This design was run with modified .lib files in place of the original ASAP7 PDK's. Gate delays, capacitances and power were changed (see the excerpt below), so these are not the results of the original ASAP7. The PDK's .lef, .gds and wire RC files are unchanged.

`config.mk`:
```
export PLATFORM = asap7
export DESIGN_NAME = wb_arbiter
export DESIGN_NICKNAME = d
export VERILOG_FILES = /design/src/rtl/wb_pkg.sv /design/src/rtl/wb_fifo.sv /design/src/rtl/wb_arbiter.sv
export SDC_FILE = /design/constraint.sdc
export NUM_CORES = 1
export LEC_CHECK = 0
export ABC_AREA = 1
export BUFFER_PORTS_ARGS = -buffer_cell BUFx3_ASAP7_75t_R
export CAP_MARGIN = 20
export CELL_PAD_IN_SITES_DETAIL_PLACEMENT = 0
export CELL_PAD_IN_SITES_GLOBAL_PLACEMENT = 1
export CORE_MARGIN = 1.2
export CORE_UTILIZATION = 48
export CORNER = TC
export CTS_CLUSTER_SIZE = 14
export DETAILED_ROUTE_END_ITERATION = 6
export GPL_ROUTABILITY_DRIVEN = 0
export PLACE_DENSITY = 0.88
export SYNTH_ARGS = -nofsm -noshare
export SYNTH_HDL_FRONTEND = slang
export SYNTH_SLANG_ARGS = --single-unit
export TC_NLDM_LIB_FILES = /design/modified/asap7sc7p5t_AO_RVT_TT_nldm_211120.lib /design/modified/asap7sc7p5t_INVBUF_RVT_TT_nldm_220122.lib /design/modified/asap7sc7p5t_OA_RVT_TT_nldm_211120.lib /design/modified/asap7sc7p5t_SIMPLE_RVT_TT_nldm_211120.lib /design/modified/asap7sc7p5t_SEQ_RVT_TT_nldm_220123.lib
```
`constraint.sdc`:
```
# times in ps, capacitances in fF
create_clock -name clk -period 545 [get_ports clk]
set_input_delay 109 -clock clk [delete_from_list [all_inputs] [get_ports clk]]
set_output_delay 109 -clock clk [all_outputs]
set_load 1 [all_outputs]
```
`src/rtl/wb_pkg.sv`:
```
// Write-back arbiter shared types: the buffered write entry and the producer ids.
package wb_pkg;

    localparam int WB_N     = 16;         // data width, matches the register file
    localparam int WB_R     = 3;          // register address width
    localparam int WB_DEPTH = 2;          // FIFO entries
    localparam int WB_NREG  = 1 << WB_R;  // number of architectural registers

    typedef struct packed {
        logic [WB_R-1:0] addr;
        logic [WB_N-1:0] data;
    } wb_entry_t;

    typedef enum logic {
        SRC_ALU = 1'b0,
        SRC_MEM = 1'b1
    } wb_src_e;

endpackage

```
`src/rtl/wb_fifo.sv`:
```
// Small synchronous FIFO of write-back entries. Pointers carry one extra wrap
// bit so full and empty are distinguished without a separate counter.
module wb_fifo
    import wb_pkg::*;
#(
    parameter int DEPTH = WB_DEPTH
) (
    input  logic      clk,
    input  logic      rst,
    input  logic      i_push,
    input  wb_entry_t i_entry,
    input  logic      i_pop,
    output wb_entry_t o_entry,
    output logic      o_full,
    output logic      o_empty
);

    localparam int AW = $clog2(DEPTH);

    logic [AW:0] r_wr_ptr;
    logic [AW:0] r_rd_ptr;
    wb_entry_t   r_mem [DEPTH];

    logic w_do_push;
    logic w_do_pop;

    assign o_empty   = (r_wr_ptr == r_rd_ptr);
    assign o_full    = (r_wr_ptr[AW] != r_rd_ptr[AW]) &&
                       (r_wr_ptr[AW-1:0] == r_rd_ptr[AW-1:0]);
    assign w_do_push = i_push && !o_full;
    assign w_do_pop  = i_pop && !o_empty;
    assign o_entry   = r_mem[r_rd_ptr[AW-1:0]];

    // Pointer advance; reset empties the FIFO and discards whatever it held.
    always_ff @(posedge clk or posedge rst) begin
        if (rst) begin
            r_wr_ptr <= '0;
            r_rd_ptr <= '0;
        end else begin
            if (w_do_push) r_wr_ptr <= r_wr_ptr + {{AW{1'b0}}, 1'b1};
            if (w_do_pop)  r_rd_ptr <= r_rd_ptr + {{AW{1'b0}}, 1'b1};
        end
    end

    // Entry storage; contents are only meaningful between the pointers.
    always_ff @(posedge clk) begin
        if (w_do_push) r_mem[r_wr_ptr[AW-1:0]] <= i_entry;
    end

endmodule

```
`src/rtl/wb_arbiter.sv`:
```
// Write-back arbiter: round-robin between ALU and memory results, FIFO buffer,
// registered register-file write port and a per-register pending scoreboard.
// Optional feature macro: WB_R0_HARDWIRED_EN (r0 reads as a constant; writes
// to it are dropped and it never becomes pending).
module wb_arbiter
    import wb_pkg::*;
#(
    parameter int n     = WB_N,
    parameter int r     = WB_R,
    parameter int DEPTH = WB_DEPTH
) (
    input  logic            clk,
    input  logic            rst,
    input  logic            alu_valid,
    output logic            alu_ready,
    input  logic [r-1:0]    alu_addr,
    input  logic [n-1:0]    alu_data,
    input  logic            mem_valid,
    output logic            mem_ready,
    input  logic [r-1:0]    mem_addr,
    input  logic [n-1:0]    mem_data,
    input  logic            iss_valid,
    input  logic [r-1:0]    iss_addr,
    input  logic [r-1:0]    ra1,
    input  logic [r-1:0]    ra2,
    output logic            stall,
    input  logic            hold,
    output logic            we3,
    output logic [r-1:0]    wa3,
    output logic [n-1:0]    wd3,
    output logic [2**r-1:0] pending
);

    localparam int NREG = 1 << r;

    wb_src_e      r_last;
    logic         r_we3;
    logic [r-1:0] r_wa3;
    logic [n-1:0] r_wd3;
    logic [NREG-1:0] r_pending;

    logic      w_full;
    logic      w_empty;
    logic      w_alu_ready;
    logic      w_mem_ready;
    logic      w_push_alu;
    logic      w_push_mem;
    logic      w_push;
    logic      w_pop;
    logic      w_drop;
    logic      w_stall;
    wb_entry_t w_push_entry;
    wb_entry_t w_head;
    logic [NREG-1:0] w_set_mask;
    logic [NREG-1:0] w_clr_mask;

    // Handshake: a transfer happens on an edge where valid && ready. A port's
    // ready looks only at FIFO fullness, the other port's valid and the
    // round-robin flag, never at its own valid. When both offer, the port not
    // granted last wins; ready is taken from registered full, so a full FIFO
    // is not refilled on the edge it pops.
    assign w_alu_ready = !w_full && (!mem_valid || (r_last == SRC_MEM));
    assign w_mem_ready = !w_full && (!alu_valid || (r_last == SRC_ALU));
    assign w_push_alu  = alu_valid && w_alu_ready;
    assign w_push_mem  = mem_valid && w_mem_ready;
    assign w_push      = w_push_alu || w_push_mem;
    assign w_pop       = !w_empty && !hold;

    assign alu_ready = w_alu_ready;
    assign mem_ready = w_mem_ready;

    // Select the granted producer's payload for the FIFO write.
    always_comb begin
        w_push_entry.addr = alu_addr;
        w_push_entry.data = alu_data;
        if (w_push_mem) begin
            w_push_entry.addr = mem_addr;
            w_push_entry.data = mem_data;
        end
    end

`ifdef WB_R0_HARDWIRED_EN
    assign w_drop = (w_head.addr == '0);
`else
    assign w_drop = 1'b0;
`endif

    wb_fifo #(.DEPTH(DEPTH)) u_fifo (
        .clk     (clk),
        .rst     (rst),
        .i_push  (w_push),
        .i_entry (w_push_entry),
        .i_pop   (w_pop),
        .o_entry (w_head),
        .o_full  (w_full),
        .o_empty (w_empty)
    );

    // Round-robin flag moves only when an entry is actually accepted.
    always_ff @(posedge clk or posedge rst) begin
        if (rst) begin
            r_last <= SRC_MEM;
        end else if (w_push_alu) begin
            r_last <= SRC_ALU;
        end else if (w_push_mem) begin
            r_last <= SRC_MEM;
        end
    end

    // Register-file write port; address/data hold when no write retires.
    always_ff @(posedge clk or posedge rst) begin
        if (rst) begin
            r_we3 <= 1'b0;
            r_wa3 <= '0;
            r_wd3 <= '0;
        end else if (w_pop && !w_drop) begin
            r_we3 <= 1'b1;
            r_wa3 <= w_head.addr;
            r_wd3 <= w_head.data;
        end else begin
            r_we3 <= 1'b0;
        end
    end

    assign w_stall = iss_valid &&
                     (r_pending[ra1] || r_pending[ra2] || r_pending[iss_addr]);

    // Scoreboard set/clear masks; a set on the same bit as a clear wins.
    always_comb begin
        w_set_mask = '0;
        w_clr_mask = '0;
        if (iss_valid && !w_stall) w_set_mask[iss_addr] = 1'b1;
        if (r_we3)                 w_clr_mask[r_wa3]    = 1'b1;
`ifdef WB_R0_HARDWIRED_EN
        w_set_mask[0] = 1'b0;
`endif
    end

    // Pending bits: set on issue, cleared when the matching write retires.
    always_ff @(posedge clk or posedge rst) begin
        if (rst) begin
            r_pending <= '0;
        end else begin
            r_pending <= (r_pending & ~w_clr_mask) | w_set_mask;
        end
    end

    assign stall   = w_stall;
    assign we3     = r_we3;
    assign wa3     = r_wa3;
    assign wd3     = r_wd3;
    assign pending = r_pending;

endmodule

```
`asap7_excerpts/config.mk`:
```
# Some lines of asap7/config.mk
# A value set with ?= is a default, which the design's own settings replace.
export DONT_USE_CELLS          = *x1p*_ASAP7* *xp*_ASAP7*
export DONT_USE_CELLS          += SDF* ICG*
export PLACE_DENSITY ?= 0.60
export MIN_ROUTING_LAYER       ?= M2
export MIN_CLK_ROUTING_LAYER   ?= M4
export MAX_ROUTING_LAYER       ?= M7
```
`asap7_excerpts/tech.lef`:
```
# Some lines of asap7/lef/asap7_tech_1x_201209.lef
LAYER M1
  TYPE ROUTING ;
  DIRECTION VERTICAL ;
  PITCH 0.036 ;
  WIDTH 0.018 ;
END M1
LAYER M2
  TYPE ROUTING ;
  DIRECTION HORIZONTAL ;
  WIDTH 0.018 ;
  PITCH 0.045 0.036 ;
END M2
LAYER M3
  TYPE ROUTING ;
  DIRECTION VERTICAL ;
  PITCH 0.036 ;
  WIDTH 0.018 ;
END M3
LAYER M4
  TYPE ROUTING ;
  DIRECTION HORIZONTAL ;
  PITCH 0.048 ;
  WIDTH 0.024 ;
END M4
LAYER M5
  TYPE ROUTING ;
  DIRECTION VERTICAL ;
  PITCH 0.048 ;
  WIDTH 0.024 ;
END M5
LAYER M6
  TYPE ROUTING ;
  DIRECTION HORIZONTAL ;
  PITCH 0.064 ;
  WIDTH 0.032 ;
END M6
LAYER M7
  TYPE ROUTING ;
  DIRECTION VERTICAL ;
  PITCH 0.064 ;
  WIDTH 0.032 ;
  TYPE ROUTING ;
  DIRECTION VERTICAL ;
END M7
# Some lines of asap7/lef/asap7sc7p5t_28_R_1x_220121a.lef
SITE asap7sc7p5t
  CLASS CORE ;
  SIZE 0.054 BY 0.270 ;
END asap7sc7p5t
```
`asap7_excerpts/setRC.tcl`:
```
# Some lines of asap7/setRC.tcl
# Resistance in kohm and capacitance in fF, per um of wire. Final timing uses extracted values instead.
set_layer_rc -layer M2 -resistance 4.62311E-02 -capacitance 1.84542E-01
set_layer_rc -layer M3 -resistance 3.63251E-02 -capacitance 1.53955E-01
set_layer_rc -layer M4 -resistance 2.03083E-02 -capacitance 1.89434E-01
set_layer_rc -layer M5 -resistance 1.93005E-02 -capacitance 1.71593E-01
set_layer_rc -layer M6 -resistance 1.18619E-02 -capacitance 1.76146E-01
set_layer_rc -layer M7 -resistance 1.25311E-02 -capacitance 1.47030E-01
set_wire_rc -signal -resistance 3.23151E-02 -capacitance 1.73323E-01
set_wire_rc -clock -resistance 5.13971E-02 -capacitance 1.44549E-01
```
`asap7_excerpts/modified/cells.lib`:
```
/* Modified .lib (not the original ASAP7 values) */
/* An excerpt, not the whole library; the values are the modified ones that the flow read. Cells:
   for some kinds of gate, the type with the most total area after synthesis (run 1). It also covers
   part of the worst setup path after synthesis (run 1). Delay tables are given for some arcs of
   that path, cut to the rows and columns near its slews and loads. Further tables are examples,
   with their first few index points only. All files have the units and conditions of the first.
   Everything else is left out. */
/* /design/modified/asap7sc7p5t_AO_RVT_TT_nldm_211120.lib (modified) */
library (asap7sc7p5t_AO_RVT_TT_nldm_211120) {
  delay_model : table_lookup;
  capacitive_load_unit (1,ff);
  leakage_power_unit : "1pW";
  time_unit : "1ps";
  voltage_unit : "1V";
  nom_voltage : 0.7;
  lu_table_template (delay_template_7x7_x1) {
    variable_1 : input_net_transition;
    variable_2 : total_output_net_capacitance;
  }
  power_lut_template (power_template_7x7_x1) {
    variable_1 : input_transition_time;
    variable_2 : total_output_net_capacitance;
  }
  cell (AOI21x1_ASAP7_75t_R) {
    area : 0.11664;
    leakage_power () {
      value : 116.802;
    }
    pin (Y) {
      direction : output;
      function : "(!A1 * !B) + (!A2 * !B)";
      timing () {
        related_pin : "A1";
        timing_sense : negative_unate;
        timing_type : combinational;
        cell_fall (delay_template_7x7_x1) {
          index_1 ("10, 20");
          index_2 ("0.72, 1.44, 2.88");
          values ( \
            "7.19598, 8.75948, 11.8931", \
            "9.22987, 11.1572, 14.4154" \
          );
        }
      }
      internal_power () {
        related_pin : "B";
        when : "(!A1 * !A2)";
        rise_power (power_template_7x7_x1) {
          index_1 ("5, 10");
          index_2 ("0.36, 0.72");
          values ( \
            "0.329754, 0.334885", \
            "0.322286, 0.328667" \
          );
        }
      }
    }
    pin (A1) {
      direction : input;
      capacitance : 0.85664;
    }
    pin (A2) {
      direction : input;
      capacitance : 0.741733;
    }
    pin (B) {
      direction : input;
      capacitance : 0.873465;
    }
  }
}
/* /design/modified/asap7sc7p5t_INVBUF_RVT_TT_nldm_220122.lib (modified) */
library (asap7sc7p5t_INVBUF_RVT_TT_nldm_211120) {
  lu_table_template (delay_template_7x7_x1) {
    variable_1 : input_net_transition;
    variable_2 : total_output_net_capacitance;
  }
  cell (BUFx12f_ASAP7_75t_R) {
    area : 0.26244;
    leakage_power () {
      value : 622.094;
    }
    pin (Y) {
      direction : output;
      function : "A";
    }
    pin (A) {
      direction : input;
      capacitance : 2.53031;
    }
  }
  cell (BUFx3_ASAP7_75t_R) {
    area : 0.08748;
    pin (Y) {
      direction : output;
      function : "A";
      timing () {
        related_pin : "A";
        timing_sense : positive_unate;
        timing_type : combinational;
        cell_fall (delay_template_7x7_x1) {
          index_1 ("5, 10");
          index_2 ("2.88, 5.76, 11.52");
          values ( \
            "16.2254, 19.4578, 25.1768", \
            "17.6871, 20.9183, 26.6567" \
          );
        }
      }
    }
    pin (A) {
      direction : input;
      capacitance : 0.679957;
    }
  }
  cell (INVx1_ASAP7_75t_R) {
    area : 0.04374;
    leakage_power () {
      value : 23.533;
    }
    pin (Y) {
      direction : output;
      function : "!A";
      timing () {
        related_pin : "A";
        timing_sense : negative_unate;
        timing_type : combinational;
        cell_rise (delay_template_7x7_x1) {
          index_1 ("10, 20");
          index_2 ("5.76, 11.52");
          values ( \
            "35.6351, 63.7875", \
            "40.2473, 68.2518" \
          );
        }
      }
    }
    pin (A) {
      direction : input;
      capacitance : 0.694319;
    }
  }
}
/* /design/modified/asap7sc7p5t_OA_RVT_TT_nldm_211120.lib (modified) */
library (asap7sc7p5t_OA_RVT_TT_nldm_211120) {
  lu_table_template (delay_template_7x7_x1) {
    variable_1 : input_net_transition;
    variable_2 : total_output_net_capacitance;
  }
  cell (OAI21x1_ASAP7_75t_R) {
    area : 0.11664;
    leakage_power () {
      value : 99.4604;
    }
    pin (Y) {
      direction : output;
      function : "(!A1 * !A2) + (!B)";
      timing () {
        related_pin : "A2";
        timing_sense : negative_unate;
        timing_type : combinational;
        cell_rise (delay_template_7x7_x1) {
          index_1 ("5, 10, 20, 40");
          index_2 ("0.72, 1.44");
          values ( \
            "9.91891, 12.6416", \
            "11.2233, 13.9535", \
            "13.592, 16.5204", \
            "17.0601, 20.5554" \
          );
        }
      }
    }
    pin (A1) {
      direction : input;
      capacitance : 0.956664;
    }
    pin (A2) {
      direction : input;
      capacitance : 0.819147;
    }
    pin (B) {
      direction : input;
      capacitance : 1.07559;
    }
  }
}
/* /design/modified/asap7sc7p5t_SIMPLE_RVT_TT_nldm_211120.lib (modified) */
library (asap7sc7p5t_SIMPLE_RVT_TT_nldm_211120) {
  lu_table_template (delay_template_7x7_x1) {
    variable_1 : input_net_transition;
    variable_2 : total_output_net_capacitance;
  }
  power_lut_template (power_template_7x7_x1) {
    variable_1 : input_transition_time;
    variable_2 : total_output_net_capacitance;
  }
  cell (AND2x4_ASAP7_75t_R) {
    area : 0.1458;
    pin (Y) {
      direction : output;
      function : "(A * B)";
      timing () {
        related_pin : "A";
        timing_sense : positive_unate;
        timing_type : combinational;
        cell_rise (delay_template_7x7_x1) {
          index_1 ("5, 10, 20");
          index_2 ("5.76, 11.52, 23.04");
          values ( \
            "15.6314, 19.962, 28.0634", \
            "16.4721, 20.8026, 28.906", \
            "18.0267, 22.3627, 30.456" \
          );
        }
      }
    }
    pin (A) {
      direction : input;
      capacitance : 0.951223;
    }
    pin (B) {
      direction : input;
      capacitance : 0.917368;
    }
  }
  cell (AND3x1_ASAP7_75t_R) {
    area : 0.08748;
    leakage_power () {
      value : 93.7068;
    }
    pin (Y) {
      direction : output;
      function : "(A * B * C)";
    }
    pin (A) {
      direction : input;
      capacitance : 0.548472;
    }
    pin (B) {
      direction : input;
      capacitance : 0.514304;
    }
    pin (C) {
      direction : input;
      capacitance : 0.51363;
    }
  }
  cell (NAND2x1_ASAP7_75t_R) {
    area : 0.08748;
    leakage_power () {
      value : 67.5143;
    }
    pin (Y) {
      direction : output;
      function : "(!A) + (!B)";
      timing () {
        related_pin : "A";
        timing_sense : negative_unate;
        timing_type : combinational;
        cell_rise (delay_template_7x7_x1) {
          index_1 ("5, 10");
          index_2 ("0.72, 1.44, 2.88");
          values ( \
            "12.4525, 16.0096, 22.9474", \
            "14.511, 18.1848, 25.0994" \
          );
        }
      }
    }
    pin (A) {
      direction : input;
      capacitance : 0.901067;
    }
    pin (B) {
      direction : input;
      capacitance : 0.901201;
    }
  }
  cell (NOR2x1_ASAP7_75t_R) {
    area : 0.08748;
    leakage_power () {
      value : 47.5964;
    }
    pin (Y) {
      direction : output;
      function : "(!A * !B)";
      timing () {
        related_pin : "A";
        timing_sense : negative_unate;
        timing_type : combinational;
        cell_rise (delay_template_7x7_x1) {
          index_1 ("10, 20, 40");
          index_2 ("0.72, 1.44, 2.88");
          values ( \
            "7.72415, 9.74946, 13.7287", \
            "9.43397, 11.6876, 15.6882", \
            "11.7139, 14.4287, 19.1456" \
          );
        }
      }
      timing () {
        related_pin : "B";
        timing_sense : negative_unate;
        timing_type : combinational;
        cell_fall (delay_template_7x7_x1) {
          index_1 ("10, 20, 40, 80, 160");
          index_2 ("0.72, 1.44");
          values ( \
            "6.34262, 8.07919", \
            "8.17747, 10.3839", \
            "10.6948, 13.7021", \
            "14.1319, 18.1723", \
            "18.8826, 24.396" \
          );
        }
      }
      internal_power () {
        related_pin : "B";
        rise_power (power_template_7x7_x1) {
          index_1 ("5, 10");
          index_2 ("0.72, 1.44");
          values ( \
            "0.387738, 0.395337", \
            "0.375445, 0.387138" \
          );
        }
      }
    }
    pin (A) {
      direction : input;
      capacitance : 0.911238;
    }
    pin (B) {
      direction : input;
      capacitance : 0.925634;
    }
  }
  cell (TIEHIx1_ASAP7_75t_R) {
    area : 0.04374;
    leakage_power () {
      value : 0.438416;
    }
    pin (H) {
      direction : output;
      function : "1";
    }
  }
  cell (XOR2x2_ASAP7_75t_R) {
    area : 0.16038;
    leakage_power () {
      value : 110.076;
    }
    pin (Y) {
      direction : output;
      function : "(A * !B) + (!A * B)";
      timing () {
        related_pin : "A";
        timing_sense : positive_unate;
        timing_type : combinational;
        when : "!B";
        cell_rise (delay_template_7x7_x1) {
          index_1 ("5, 10");
          index_2 ("1.44, 2.88");
          values ( \
            "17.6939, 20.6948", \
            "18.6205, 21.6193" \
          );
        }
      }
    }
    pin (A) {
      direction : input;
      capacitance : 0.828753;
    }
    pin (B) {
      direction : input;
      capacitance : 0.874828;
    }
  }
}
/* /design/modified/asap7sc7p5t_SEQ_RVT_TT_nldm_220123.lib (modified) */
library (asap7sc7p5t_SEQ_RVT_TT_nldm_220123) {
  lu_table_template (delay_template_7x7) {
    variable_1 : input_net_transition;
    variable_2 : total_output_net_capacitance;
  }
  power_lut_template (passive_power_template_7x1) {
    variable_1 : input_transition_time;
  }
  cell (DFFASRHQNx1_ASAP7_75t_R) {
    area : 0.37908;
    leakage_power () {
      value : 164.476;
    }
    pin (QN) {
      direction : output;
      function : "IQN";
      timing () {
        related_pin : "CLK";
        timing_sense : non_unate;
        timing_type : rising_edge;
        cell_rise (delay_template_7x7) {
          index_1 ("5, 10, 20");
          index_2 ("0.72, 1.44");
          values ( \
            "66.1589, 72.8497", \
            "68.3838, 75.0723", \
            "72.7123, 79.4231" \
          );
        }
      }
    }
    pin (CLK) {
      direction : input;
      capacitance : 0.398093;
      internal_power () {
        when : "(!D * !RESETN * !SETN * !QN)";
        rise_power (passive_power_template_7x1) {
          index_1 ("5, 10");
          values ( \
            "0.296386, 0.29316" \
          );
        }
      }
    }
    pin (D) {
      direction : input;
      capacitance : 0.483044;
    }
    pin (RESETN) {
      direction : input;
      capacitance : 0.636219;
    }
    pin (SETN) {
      direction : input;
      capacitance : 0.928327;
    }
    ff (IQN,IQNN) {
      clear : "!SETN";
      clocked_on : "CLK";
      next_state : "!D";
      preset : "!RESETN";
    }
  }
}
```
Results with the modified .lib:
# ---- The excerpt's cells in the synthesized netlist (run 1)
# lib_cell count area_um2
set synth_cells_by_type {}
lappend synth_cells_by_type {DFFASRHQNx1 33 12.510}
lappend synth_cells_by_type {NOR2x1 99 8.661}
lappend synth_cells_by_type {AOI21x1 57 6.648}
lappend synth_cells_by_type {INVx1 110 4.811}
lappend synth_cells_by_type {BUFx12f 4 1.050}
lappend synth_cells_by_type {OAI21x1 8 0.933}
lappend synth_cells_by_type {XOR2x2 5 0.802}
lappend synth_cells_by_type {AND3x1 8 0.700}
lappend synth_cells_by_type {BUFx3 7 0.612}
lappend synth_cells_by_type {NAND2x1 4 0.350}
lappend synth_cells_by_type {AND2x4 2 0.292}
lappend synth_cells_by_type {TIEHIx1 1 0.044}
lappend synth_cells_by_type {{types not in the excerpt (12)} 115 21.578}
lappend synth_cells_by_type {{all cells} 453 58.991}

# ---- Slew, load and delay along the worst setup path after synthesis (run 1)
# Ideal clock, no wire load.
dict set report synth_path_start {
  kind {input port to output port}
  input_arrival_ps 109.0
}
# lib_cell arc edge_in_out input_slew_ps fanout output_load_fF arc_delay_ps out_arrival_ps
set synth_path_arcs {}
lappend synth_path_arcs {BUFx3 {A to Y} {fall to fall} 0.0 9 6.39 18.6 127.6}
lappend synth_path_arcs {INVx1 {A to Y} {fall to rise} 16.2 8 5.79 38.7 166.3}
lappend synth_path_arcs {NOR2x1 {B to Y} {rise to fall} 65.8 1 0.82 13.4 179.7}
lappend synth_path_arcs {OAI21x1 {A2 to Y} {fall to rise} 15.9 1 0.85 13.1 192.8}
lappend synth_path_arcs {AOI21x1 {A1 to Y} {rise to fall} 16.3 1 0.91 9.0 201.8}
lappend synth_path_arcs {NOR2x1 {A to Y} {fall to rise} 10.0 1 0.95 8.4 210.2}
lappend synth_path_arcs {AND2x4 {A to Y} {rise to rise} 9.8 9 7.67 17.9 228.0}
lappend synth_path_arcs {NOR2x1 {B to Y} {rise to fall} 15.0 1 1.00 8.0 236.1}
dict set report synth_path_end {
  t_arrival_ps 236.1
  required_ps 436.0
  path_slack_ps 199.9
}

Results with the modified .lib:
==> flow_results.org, run 1 <==
** Critical path
- The worst register-to-register path ends at u_fifo.r_wr_ptr[1]$_DFFE_PP0P_.
- STA classifies the critical path endpoint as an output pin.
- WP buf/inv :: 1
- Category of the most critical setup path :: reg -> out
- At the worst endpoint, the required time is 436 ps.
- For the worst flop-to-flop path, the logic depth is 6.
- CP max stage delay :: 109 ps
- Most repeated library cell on the critical path :: NOR2x1
- The worst setup path is launched from a flop.
- Kind of cell adding the most delay to the critical path :: flip-flops
- The critical path crosses 7 cells after its start point.
- Cell-by-cell listing of the critical path :: NAND2x1, AOI21x1, AOI22x1, NOR2x1, AND2x4, NOR2x1, BUFx3
- The most critical setup path has its startpoint at pending[1]$_DFF_PP0_.
- On the critical path, the stage with the largest delay is an instance of DFFASRHQNx1.
- Highest net fanout along the worst path :: 9
- Data arrives at the worst endpoint at between 200 and 300 ps.
- The critical path ends at stall.
- Worst reg2reg path startpoint :: u_fifo.r_wr_ptr[0]$_DFFE_PP0P_
- R2R Setup Slk :: between 200 and 250 ps

** Cells and area
- Total area of sequential cells :: approximately 24 sq um
- The layout has 666 filler cells.
- Measured on the finished design, the core utilization comes to between 50% and 60%.
- Ratio of cells with drive above 1 in the final layout :: between 20% and 30%
- From synthesis to final layout, the design area changed by 17.25%.
- Once layout is complete, the cells apart from fillers number approximately 650.
- The finished cells cover ~69 sq um.
- Antenna diode instance count :: 0
- Count of nets after finishing :: about 620
- Area of the multi-input gates :: 27.48 sq um

** Clock network
- The clock drives 71 sinks.
- In this run, CTS created clock tree buffers numbering 9.
- In this run, post-CTS repair resized a total of 0 instances.
- The later pin in the worst-skew pair is clocked with a latency of 53 ps.
- TritonCTS built the clock tree.
- CTS Hold Buffers Added :: 0
- No sink is reached through more buffers than the 2 on the longest clock path.
- Clock-pin slew was measured on the worst setup and hold paths at approximately 19 ps.
- The root buffer cell chosen for the clock tree is BUFx4.
- Post-CTS setup-driven buffer insertion count :: 0
- The clock tree synthesis step divided the H-tree into 3 levels.

** Timing
- Final number of hold-violating endpoints :: 0
- Final Max Slew Viols :: 0
- Worst Skew :: ~3.5 ps
- In the final timing run, aggregate negative setup slack is 0 ps.
- In this run the tightest slew margin relative to its limit is about 55%.
- Crit share post-route :: ~70%
- At the pin with the least slew margin, the transition time is between 100 and 150 ps.
- Final number of setup-violating endpoints :: 0
- The worst path in the final design needs a cycle of roughly 380 ps, including I/O delays and setup.
- Derived from the worst setup path, the maximum achievable clock frequency is approximately 2600 MHz.
- Setup slack on the critical path of the routed design comes to ~160 ps.
- The tightest hold path in the finished design has a slack of 69.33 ps.
- Unrepaired setup endpoints after global routing :: false

** Logic synthesis
- After synthesis, the largest area contributor takes up 21.21% of total cell area.
- Cell count after synthesis :: approximately 450
- Cell type with the highest aggregate area in the netlist :: DFFASRHQNx1
- Synthesis instantiated 24 different standard cells from the library.
- In this run the mean area of a mapped cell was about 0.13 sq um.
- Biggest area contributors in the synthesized netlist :: DFFASRHQNx1, DFFHQNx1, NOR2x1
- After synthesis the cells add up to roughly 60 sq um.
- Yosys reg bits :: 71
- For this run, the number of Yosys warnings is 1.
- For this run, the register share of the synthesized area comes to 39.99%.

** Global route
- Wire length of the first global-routing pass :: 1651 microns
- Pin count of the biggest net entering global routing :: 40
- The via count of the first global-routing pass was 3759.
- Global routing finished with a remaining overflow of 0.
- Total global-route track usage :: between 6 and 7%

** Route
- DRC errors left :: 0
- The first detailed-routing pass took 2 iterations.
- Dividing the detail-routed via count by the number of cells gives 5.833.
- For this block, the initial DRC count from the detailed router was between 60 and 70.
- The detail route stage leaves a number of antenna-violating nets equal to 0.
- The routed design has between 1000 and 1500 microns of wire.
- Total via count after detailed routing :: roughly 3800
- Average wire per standard cell :: around 1.5 microns

** Placement
- Cell total after placement :: around 630
- Port buffering added 83 buffers.
- OpenSTA, run right after detailed placement, puts the worst setup slack at 175.3 ps.
- Cell Area, Placed :: 67.74 sq um
- Half-perimeter wire length of the detailed placement result :: between 700 and 800 microns

** Floorplan
- 84 I/O pins were placed.
- Initial Utilization :: between 40% and 50%
- Floorplan row count :: 40
- Width of the die :: 13.49 microns
- Core area :: ~120 sq um
- The die covers between 150 and 200 sq um.
- Measured along the y axis, the die boundary spans about 13 microns.

** Worst hold path
- Class of the tightest hold or removal check :: in -> async

** Outcome
- The flow ran to the end, and the final reports show no timing, DRC or antenna violations.

** Power and ir drop
- Pleak :: approximately 30 nW
- Power per cell area :: around 15000 nW/um^2
- VDD sags by at most 11120 uV.
- Overall power consumption after layout is estimated at approximately 1 mW.

** Run
- The tool flagged a number of max-cap violations equal to 0.
## worst min path at each step
| stage | startpoint | end | slack (ps) | depth (start not counted) |
|---|---|---|---|---|
| after detailed placement | u_fifo.r_mem[1][8]$_DFFE_PP_ | u_fifo.r_mem[1][8]$_DFFE_PP_ | 74 | 3 |
| after CTS | iss_valid | pending[7]$_DFF_PP0_ | 70 | 2 |
| after global placement | u_fifo.r_mem[1][4]$_DFFE_PP_ | u_fifo.r_mem[1][4]$_DFFE_PP_ | 73 | 3 |
| after floorplan | u_fifo.r_mem[1][0]$_DFFE_PP_ | u_fifo.r_mem[1][0]$_DFFE_PP_ | 72 | 3 |
| final | rst | wd3[10]$_DFFE_PP0P_ | 69 | 3 |
| after global routing | iss_valid | pending[7]$_DFF_PP0_ | 69 | 2 |
## area by class of cell
class / instances / share of cell area, %
tie cells: 33 / 2.087
clock inverters: 6 / 0.5270
clock buffers: 10 / 1.539
flip-flops and latches: 71 / 34.11
repair buffers: 85 / 10.83
inverters: 120 / 7.799
well taps: 80 / 3.373
multi-input cells: 242 / 39.73
## registers in the layout, indices dropped and copies added, names as in the netlist
name             cells
wd3                 16
wa3                  3
u_fifo.r_rd_ptr      2
pending              8
we3                  1
u_fifo.r_mem        38
u_fifo.r_wr_ptr      2
r_last               1
## logic make-up (layout without fill, tap and decap cells)
| family | after synthesis | after routing | synth area share, % |
|---|---|---|---|
| buffers and inverters | 139 | 221 | 13.35 |
| and+or+nand+nor | 119 | 119 | 18.14 |
| AOI/OAI and AO/OA | 117 | 117 | 26.79 |
| DFF | 71 | 71 | 39.99 |
| xor gates and xnor gates | 6 | 6 | 1.656 |
| other | 1 | 33 | 0.07415 |
## worst reg2reg max path: cells and delay by family, from the launching register on
family	cells	stage delay, ps
AO/OA/AOI/OAI	2	38
AND/OR/NAND/NOR	1	64
XOR/XNOR	2	71
flip-flops	1	105
buffers and inverters	1	10
## power by group
group          internal, mW  switching, mW  leakage (nW)
logic                 0.266          0.272          21.3
registers             0.323         0.0555          8.18
clock network        0.0412         0.0503          1.12
## routing by layer
layer / part of all wire (%) / wire length, microns / vias to the layer above / track usage [%]
M1: - / - / 1582 / -
M6: 0 / 0 / 0 / 0
M3: 48 / 479 / 170 / 14.19
M4: 8.7 / 87 / 47 / 2.734
M7: 0 / 0 / - / 0
M5: 5.3 / 53 / 0 / 2.948
M2: 38 / 382 / 1975 / 14.38
## Yosys cell counts
cell type      n
XOR2x2         5
OAI21x1        8
AND2x4         2
BUFx2          4
NAND2x1        4
NOR2x2         3
XNOR2x1        1
BUFx4f         2
BUFx3          7
AND2x2         3
BUFx12f        4
AO21x1        20
BUFx6f         2
INVx1        110
INVx2         10
AOI21x1       57
DFFHQNx1      38
AOI221x1      19
NOR2x1        99
AND3x1         8
TIEHIx1        1
AOI22x1        5
DFFASRHQNx1   33
AO31x2         8
## cells in the final DEF (no fill, tap or decap)
cell         instances
AND2x4               2
AOI22x1              5
AO21x1              20
NAND2x1              4
BUFx4                9
BUFx6f               2
BUFx3               84
INVx2               11
INVx1              112
AND3x1               8
TIEHIx1             33
AND2x2               3
AOI221x1            19
NOR2x1              99
XOR2x2               5
AO31x2               8
AOI21x1             57
NOR2x2               3
INVx3                3
DFFHQNx1            38
XNOR2x1              1
DFFASRHQNx1         33
OAI21x1              8
Note: power is estimated with default switching activity, not from simulation.
==> run 2, diff against run 1 <==
--- a/config.mk
+++ b/config.mk
@@ -11,12 +11,12 @@
 export CELL_PAD_IN_SITES_DETAIL_PLACEMENT = 0
 export CELL_PAD_IN_SITES_GLOBAL_PLACEMENT = 1
 export CORE_MARGIN = 1.2
-export CORE_UTILIZATION = 48
+export CORE_UTILIZATION = 44
 export CORNER = TC
 export CTS_CLUSTER_SIZE = 14
 export DETAILED_ROUTE_END_ITERATION = 6
 export GPL_ROUTABILITY_DRIVEN = 0
-export PLACE_DENSITY = 0.88
+export PLACE_DENSITY = 0.82
 export SYNTH_ARGS = -nofsm -noshare
 export SYNTH_HDL_FRONTEND = slang
 export SYNTH_SLANG_ARGS = --single-unit
==> constraint.sdc (replaced) <==
# times in ps, capacitances in fF
create_clock -name clk -period 385 [get_ports clk]
set_input_delay 77 -clock clk [delete_from_list [all_inputs] [get_ports clk]]
set_output_delay 77 -clock clk [all_outputs]
set_load 1 [all_outputs]
Results with the modified .lib:
==> flow_results.org, run 2 (same netlist as run 1, synthesis figures left out) <==
** Clock network
- CTS Root Cell :: BUFx4
- Clock buffer count from CTS :: 9
- Post-CTS setup-driven buffer insertion count :: 0
- Clock-pin slew was measured on the worst setup and hold paths at approximately 17 ps.
- In this run, post-CTS hold repair placed 0 buffers.
- TritonCTS built the clock tree.
- Counting along the longest clock path gives a buffer depth of 2.
- Counting every sink on the clock net gives 71.
- CTS-repair resized insts :: 0
- The H-tree generated during clock tree synthesis spans 3 levels.
- Clock latency at the later pin of the worst-skew pair :: 52 ps

** Cells and area
- Most frequent cells in the layout :: INVx1, NOR2x1, BUFx3, AOI21x1, DFFHQNx1
- The area growth from synthesis to layout is 18.12%.
- Once layout is complete, the cells apart from fillers number 652.
- 0 antenna diodes ended up in the layout.
- The net count of the finished layout is 616.
- Leaving out fill and tap cells, the most frequent cell in the layout is INVx1.
- In the final layout, the share of cells above drive strength 1 is 23.42%.
- The register with the most flip-flops in the layout has 38 of them.

** Placement
- After detailed placement, the design holds a cell count of between 600 and 700.
- Pre-CTS WS :: approximately 78 ps
- After legalization and detailed placement, the total HPWL measured around 740 microns.
- Buffers placed on the I/O ports in this run total 83.

** Power and ir drop
- Psw :: between 500 and 600 uW
- Total power :: roughly 1.4 mW
- Sequential cells account for 37.1% of the total power.
- Internal :: roughly 920 uW
- Switching power share of the total :: a little over a third
- The clock network accounts for 10.3% of the total power.
- Largest vdd supply drop :: ~6300 uV
- Dividing total power by cell area gives a power density of slightly above 20000 nW/um^2.
- The analysis attributes to cell leakage a power of slightly above 30 nW.
- Combinational share of power :: between 50% and 60%

** Timing
- Final sum of negative setup slack :: 0 ps
- Setup WS post-layout :: roughly 38 ps
- The final critical path takes up 90.21% of the cycle.
- Final hold slack :: 37.52 ps
- For the pin with the worst max-slew slack, the measured transition is 141.0 ps.
- Static timing analysis puts the maximum clock frequency at approximately 2900 MHz.
- Shortest period the worst path allows :: ~350 ps
- Setup violations remaining at the end of the flow were counted as 0.
- The number of hold-slack violations in the final timing report is 0.
- Relative slew slack :: a little under three fifths
- The final max-slew violation count was 0.
- Unrepaired setup endpoints after global routing :: false
- Worst Skew :: slightly above 3 ps

** Route
- Count of antenna-violating nets left after detailed routing :: 0
- Detailed routing inserted a total of about 3800 vias.
- Vias per std cell :: 5.813
- Summed over all layers, the routed wires come to just under 1000 microns.
- Initial DRT Pass Iterations :: 3
- In this run, the number of DRC markers left after iteration 0 of detailed routing was 27.
- DRC errors left :: 0
- After detailed routing, the average wire length per cell comes to 1.523 microns.

** Global route
- Vias in the first global route :: roughly 3700
- Entering global routing, the biggest net connects 40 pins.
- Global routing consumed, over all layers together, approximately 6.6% of the routing resources.
- Wire length of the first global-routing pass :: 1664 microns
- Remaining Overflow, GRT :: 0

** Critical path
- Worst reg2reg path startpoint :: u_fifo.r_wr_ptr[0]$_DFFE_PP0P_
- Crit path capture type :: output pin
- STA puts the critical path data required time at around 300 ps.
- Number of cells on the worst reg-to-reg path :: 6
- Max stage delay cell, worst path :: DFFASRHQNx1
- Arrival time at the worst endpoint :: ~270 ps
- The worst setup path is launched from a flop.
- Category of the most critical setup path :: reg -> out
- Capturing element of the worst setup path :: stall
- On the worst path, the slowest cell contributes a delay of 109 ps.
- Most repeated library cell on the critical path :: NOR2x1
- For flop-to-flop paths, the worst setup slack is 89 ps.
- Traced cell by cell, the critical path runs through NAND2x1, AOI21x1, AOI22x1, NOR2x1, AND2x4, NOR2x1, BUFx3.
- The critical path starts at pending[2]$_DFF_PP0_.
- The worst register-to-register path ends at u_fifo.r_mem[0][7]$_DFFE_PP_.
- Along the worst path, the maximum fanout reaches 9.

** Floorplan
- In this run the count of I/O pins placed on the die edge is 84.
- Floorplan row count :: 42
- The die is approximately 14 microns wide.
- The floorplan step defined a die boundary enclosing 195.4 sq um.
- From bottom edge to top edge, the die measures between 10 and 15 microns.
- The initial utilization of the core area, before any placement, comes to 45.23%.
- Core area :: approximately 130 sq um

** Outcome
- The run finished with clean final reports.

** Run
- Max-capacitance violation count :: 0

** Worst hold path
- Class of the tightest hold or removal check :: in -> async
==> run 2: cell types whose count changed in the layout (fill, tap and decap cells not counted), sizes merged <==
cell  previous run  this run
BUF             95       102
INV            126       120
==> run 2: worst min path at each step <==
stage,to,cells after the start,slack [ps]
finish,wd3[10]$_DFFE_PP0P_,3,38
global route,wd3[10]$_DFFE_PP0P_,3,37
CTS,pending[0]$_DFF_PP0_,2,39
detailed placement,u_fifo.r_mem[0][11]$_DFFE_PP_,3,74
global placement,u_fifo.r_mem[1][6]$_DFFE_PP_,3,73
floorplan,u_fifo.r_mem[1][0]$_DFFE_PP_,3,72
==> run 2: layer usage <==
layer | share of wire [%] | GRT usage (%) | vias up | wire length (microns)
M7 | 0 | 0 | - | 0
M6 | 0 | 0 | 0 | 0
M5 | 5.0 | 2.785 | 0 | 50
M4 | 7.3 | 2.156 | 49 | 72
M3 | 48 | 13.15 | 161 | 476
M2 | 39 | 14.10 | 1997 | 392
M1 | - | - | 1583 | -
==> run 2: per-stage QoR <==
stage | utilization, % | instance area [sq um]
finish | 53.42 | 69.68
global route | 53.42 | 69.68
CTS | 53.42 | 69.68
detailed placement | 52.09 | 67.94
global placement | 52.09 | 67.94
floorplan | - | 60.39
==> run 2: critical path: cells and delay by family, from the launching register on <==
kind	cells	cell delay, ps
flops	1	109
simple gates	4	70
compound gates	2	26
buf+inv	1	14
==> run 2: final cells by class <==
type | instances | area [sq um]
Inverter | 120 | 5.395
Tie cell | 33 | 1.443
Fill cell | 750 | 60.75
Timing Repair Buffer | 86 | 7.582
Tap cell | 84 | 2.449
Sequential cell | 71 | 23.59
Multi-Input combinational cell | 242 | 27.48
Clock buffer | 16 | 1.735
==> run 2: power by group through the flow <==
stage          Sequential [mW]  Combinational [mW]  Clock [mW]
4_1_cts                  0.538               0.771       0.152
3_5_place_dp             0.546               0.768           0
5_1_grt                  0.544               0.811       0.158
3_3_place_gp             0.545               0.759           0
2_1_floorplan            0.533               0.691           0
6_report                 0.537               0.761       0.149
==> run 3, diff against run 2 <==
--- a/config.mk
+++ b/config.mk
@@ -10,6 +10,7 @@
 export CAP_MARGIN = 20
 export CELL_PAD_IN_SITES_DETAIL_PLACEMENT = 0
 export CELL_PAD_IN_SITES_GLOBAL_PLACEMENT = 1
+export CORE_ASPECT_RATIO = 0.7
 export CORE_MARGIN = 1.2
 export CORE_UTILIZATION = 44
 export CORNER = TC
Results with the modified .lib:
==> flow_results.org, run 3 (same netlist as run 1, synthesis figures left out) <==
** Timing
- Relative slew slack :: 56.70%
- Unrepaired setup endpoints after global routing :: false
- Final number of hold-violating endpoints :: 0
- For the pin with the worst max-slew slack, the measured transition is 138.6 ps.
- Final sum of negative setup slack :: 0 ps
- The final critical path takes up between 90% and 100% of the cycle.
- Worst Skew :: about 3.4 ps
- The final max-slew violation count came to 0.
- Counting I/O delays and the setup requirement, the final critical path takes 349.0 ps.
- Maximum achievable frequency :: about 2900 MHz
- The tightest hold path in the finished design has a slack of between 30 and 40 ps.
- Setup slack closes at roughly 36 ps.
- Final number of setup-violating endpoints :: 0

** Placement
- Pre-CTS WS :: between 70 and 80 ps
- Half-perimeter wire length of the detailed placement result :: 781.8 microns
- In this run the tool buffered the top-level ports with 83 buffer cells.

** Cells and area
- Compared with the post-synthesis result, the final layout area differs by 16.88%.
- Most common library cell in the layout ignoring fill and taps :: INVx1
- For this run, the post-layout net count is between 600 and 700.
- Leaving out fill and tap cells, the most frequent cells in the layout are INVx1, NOR2x1, BUFx3, AOI21x1, DFFHQNx1.
- In the final layout, the share of cells above drive strength 1 is 22.89%.
- Cells fill 52.99% of the core in the end.
- Antenna diode instance count :: 0
- The register with the most flip-flops in the layout has 38 of them.

** Floorplan
- Measured along the y axis, the die boundary spans approximately 12 microns.
- Total I/O pin count :: 84
- Core area :: around 130 sq um
- Width of the die :: roughly 16 microns
- Floorplan row count :: 35
- Die outline area :: approximately 200 sq um
- Initial Utilization :: a little under half

** Clock network
- CTS Root Cell :: BUFx4
- Longest Clk Path Bufs :: 2
- The tree built by TritonCTS fans out to 71 sinks.
- The H-tree was split into 3 levels.
- Clk slew on worst S/H paths :: 17 ps
- Clock latency at the later pin of the worst-skew pair :: about 53 ps
- CTS-repair resized insts :: 0
- Buffers inserted to repair hold after CTS numbered 0.
- Post-CTS setup-driven buffer insertion count :: 0
- Counting the buffers created by CTS gives 9.
- TritonCTS built the clock tree.

** Critical path
- Startpoint kind of the worst setup timing path :: flop
- The critical path ends at stall.
- The critical path starts at pending[1]$_DFF_PP0_.
- Crit path capture type :: output pin
- R2R Setup Slk :: 90 ps
- Destination of the worst register-to-register timing path :: u_fifo.r_mem[0][17]$_DFFE_PP_
- Along the worst path, the maximum fanout reaches 9.
- Number of cells on the worst reg-to-reg path :: 6
- Worst reg2reg path startpoint :: u_fifo.r_wr_ptr[0]$_DFFE_PP0P_
- Arrival time at the worst endpoint :: between 200 and 300 ps
- At the worst endpoint, the required time is roughly 300 ps.
- Category of the most critical setup path :: reg -> out

** Outcome
- The flow ran to the end, and the final reports show no timing, DRC or antenna violations.

** Global route
- Global routing finished with a remaining overflow of 0.
- Wire length of the first global-routing pass :: ~1700 microns
- Entering global routing, the biggest net connects 40 pins.
- In the global route stage, overall resource usage came out at around 6.7%.
- The via count of the first global-routing pass came to ~3700.

** Power and ir drop
- IR analysis of the VDD net gives a maximum drop of around 5900 uV.
- Dividing total power by cell area gives a power density of just over 20000 nW/um^2.
- In this run the static leakage power is between 30 and 40 nW.

** Run
- Max-capacitance violation count :: 0

** Route
- Count of antenna-violating nets left after detailed routing :: 0
- Average wire per standard cell :: around 1.6 microns
- Total via count after detailed routing :: about 3800
- Vias per std cell :: a little under 6
- Summed over all layers, the routed wires come to ~1000 microns.
- Initial DRT Pass Iterations :: 2
- DRC errors left :: 0
- Starting DRT DRC Count :: 63

** Worst hold path
- The min-delay analysis places its worst path in the category in -> async.
## run 3: changes by cell type in the layout (fill, tap and decap cells not counted), sizes merged
cell / change
INV: +4
BUF: -4
## run 3: how the worst min path moves through the flow
stage	slack (ps)	endpoint	depth (start not counted)	startpoint
3_5_place_dp	74	u_fifo.r_mem[1][11]$_DFFE_PP_	3	u_fifo.r_mem[1][11]$_DFFE_PP_
5_1_grt	37	pending[6]$_DFF_PP0_	2	iss_valid
3_3_place_gp	74	u_fifo.r_mem[1][3]$_DFFE_PP_	3	u_fifo.r_mem[1][3]$_DFFE_PP_
2_1_floorplan	72	u_fifo.r_mem[1][0]$_DFFE_PP_	3	u_fifo.r_mem[1][0]$_DFFE_PP_
6_report	40	wa3[2]$_DFFE_PP0P_	2	rst
4_1_cts	38	wd3[13]$_DFFE_PP0P_	2	rst
## run 3: stage by stage
step / power [mW] / area (sq um) / cells
after floorplan: 1.224 / 60.39 / 485
final: 1.427 / 68.95 / 638
after global routing: 1.496 / 68.95 / 638
after global placement: 1.308 / 67.53 / 622
after detailed placement: 1.316 / 67.53 / 622
after CTS: 1.441 / 68.95 / 638
## run 3: worst max-delay path, cell delays in order, from the launching register on
cell and delay (ps):
DFFASRHQNx1 111, NAND2x1 36, AOI21x1 12, AOI22x1 11, NOR2x1 9, AND2x4 17
NOR2x1 8, BUFx3 14
## run 3: power by group
part           leakage, nW  switching [mW]  internal (mW)  total (mW)
clock                 1.13          0.0659         0.0608       0.127
sequential            8.18          0.0787          0.458       0.537
combinational         21.4           0.387          0.377       0.764
total                 30.7           0.531          0.896        1.43
## run 3: cell type report
cell class,instances,area [sq um]
Clock inverter,4,0.1895
Inverter,120,5.395
Fill cell,692,61.18
Tie cell,33,1.443
Tap cell,70,2.041
Clock buffer,12,1.225
Timing Repair Buffer,86,7.582
Sequential cell,71,23.59
Multi-Input combinational cell,242,27.48
## run 3: metal layers
layer	vias to the layer above	track usage (%)	wire, microns
M1	1584	-	-
M2	1992	15.43	414
M3	175	12.15	454
M4	57	2.873	93
M5	0	2.645	59
M6	0	0	0
M7	-	0	0
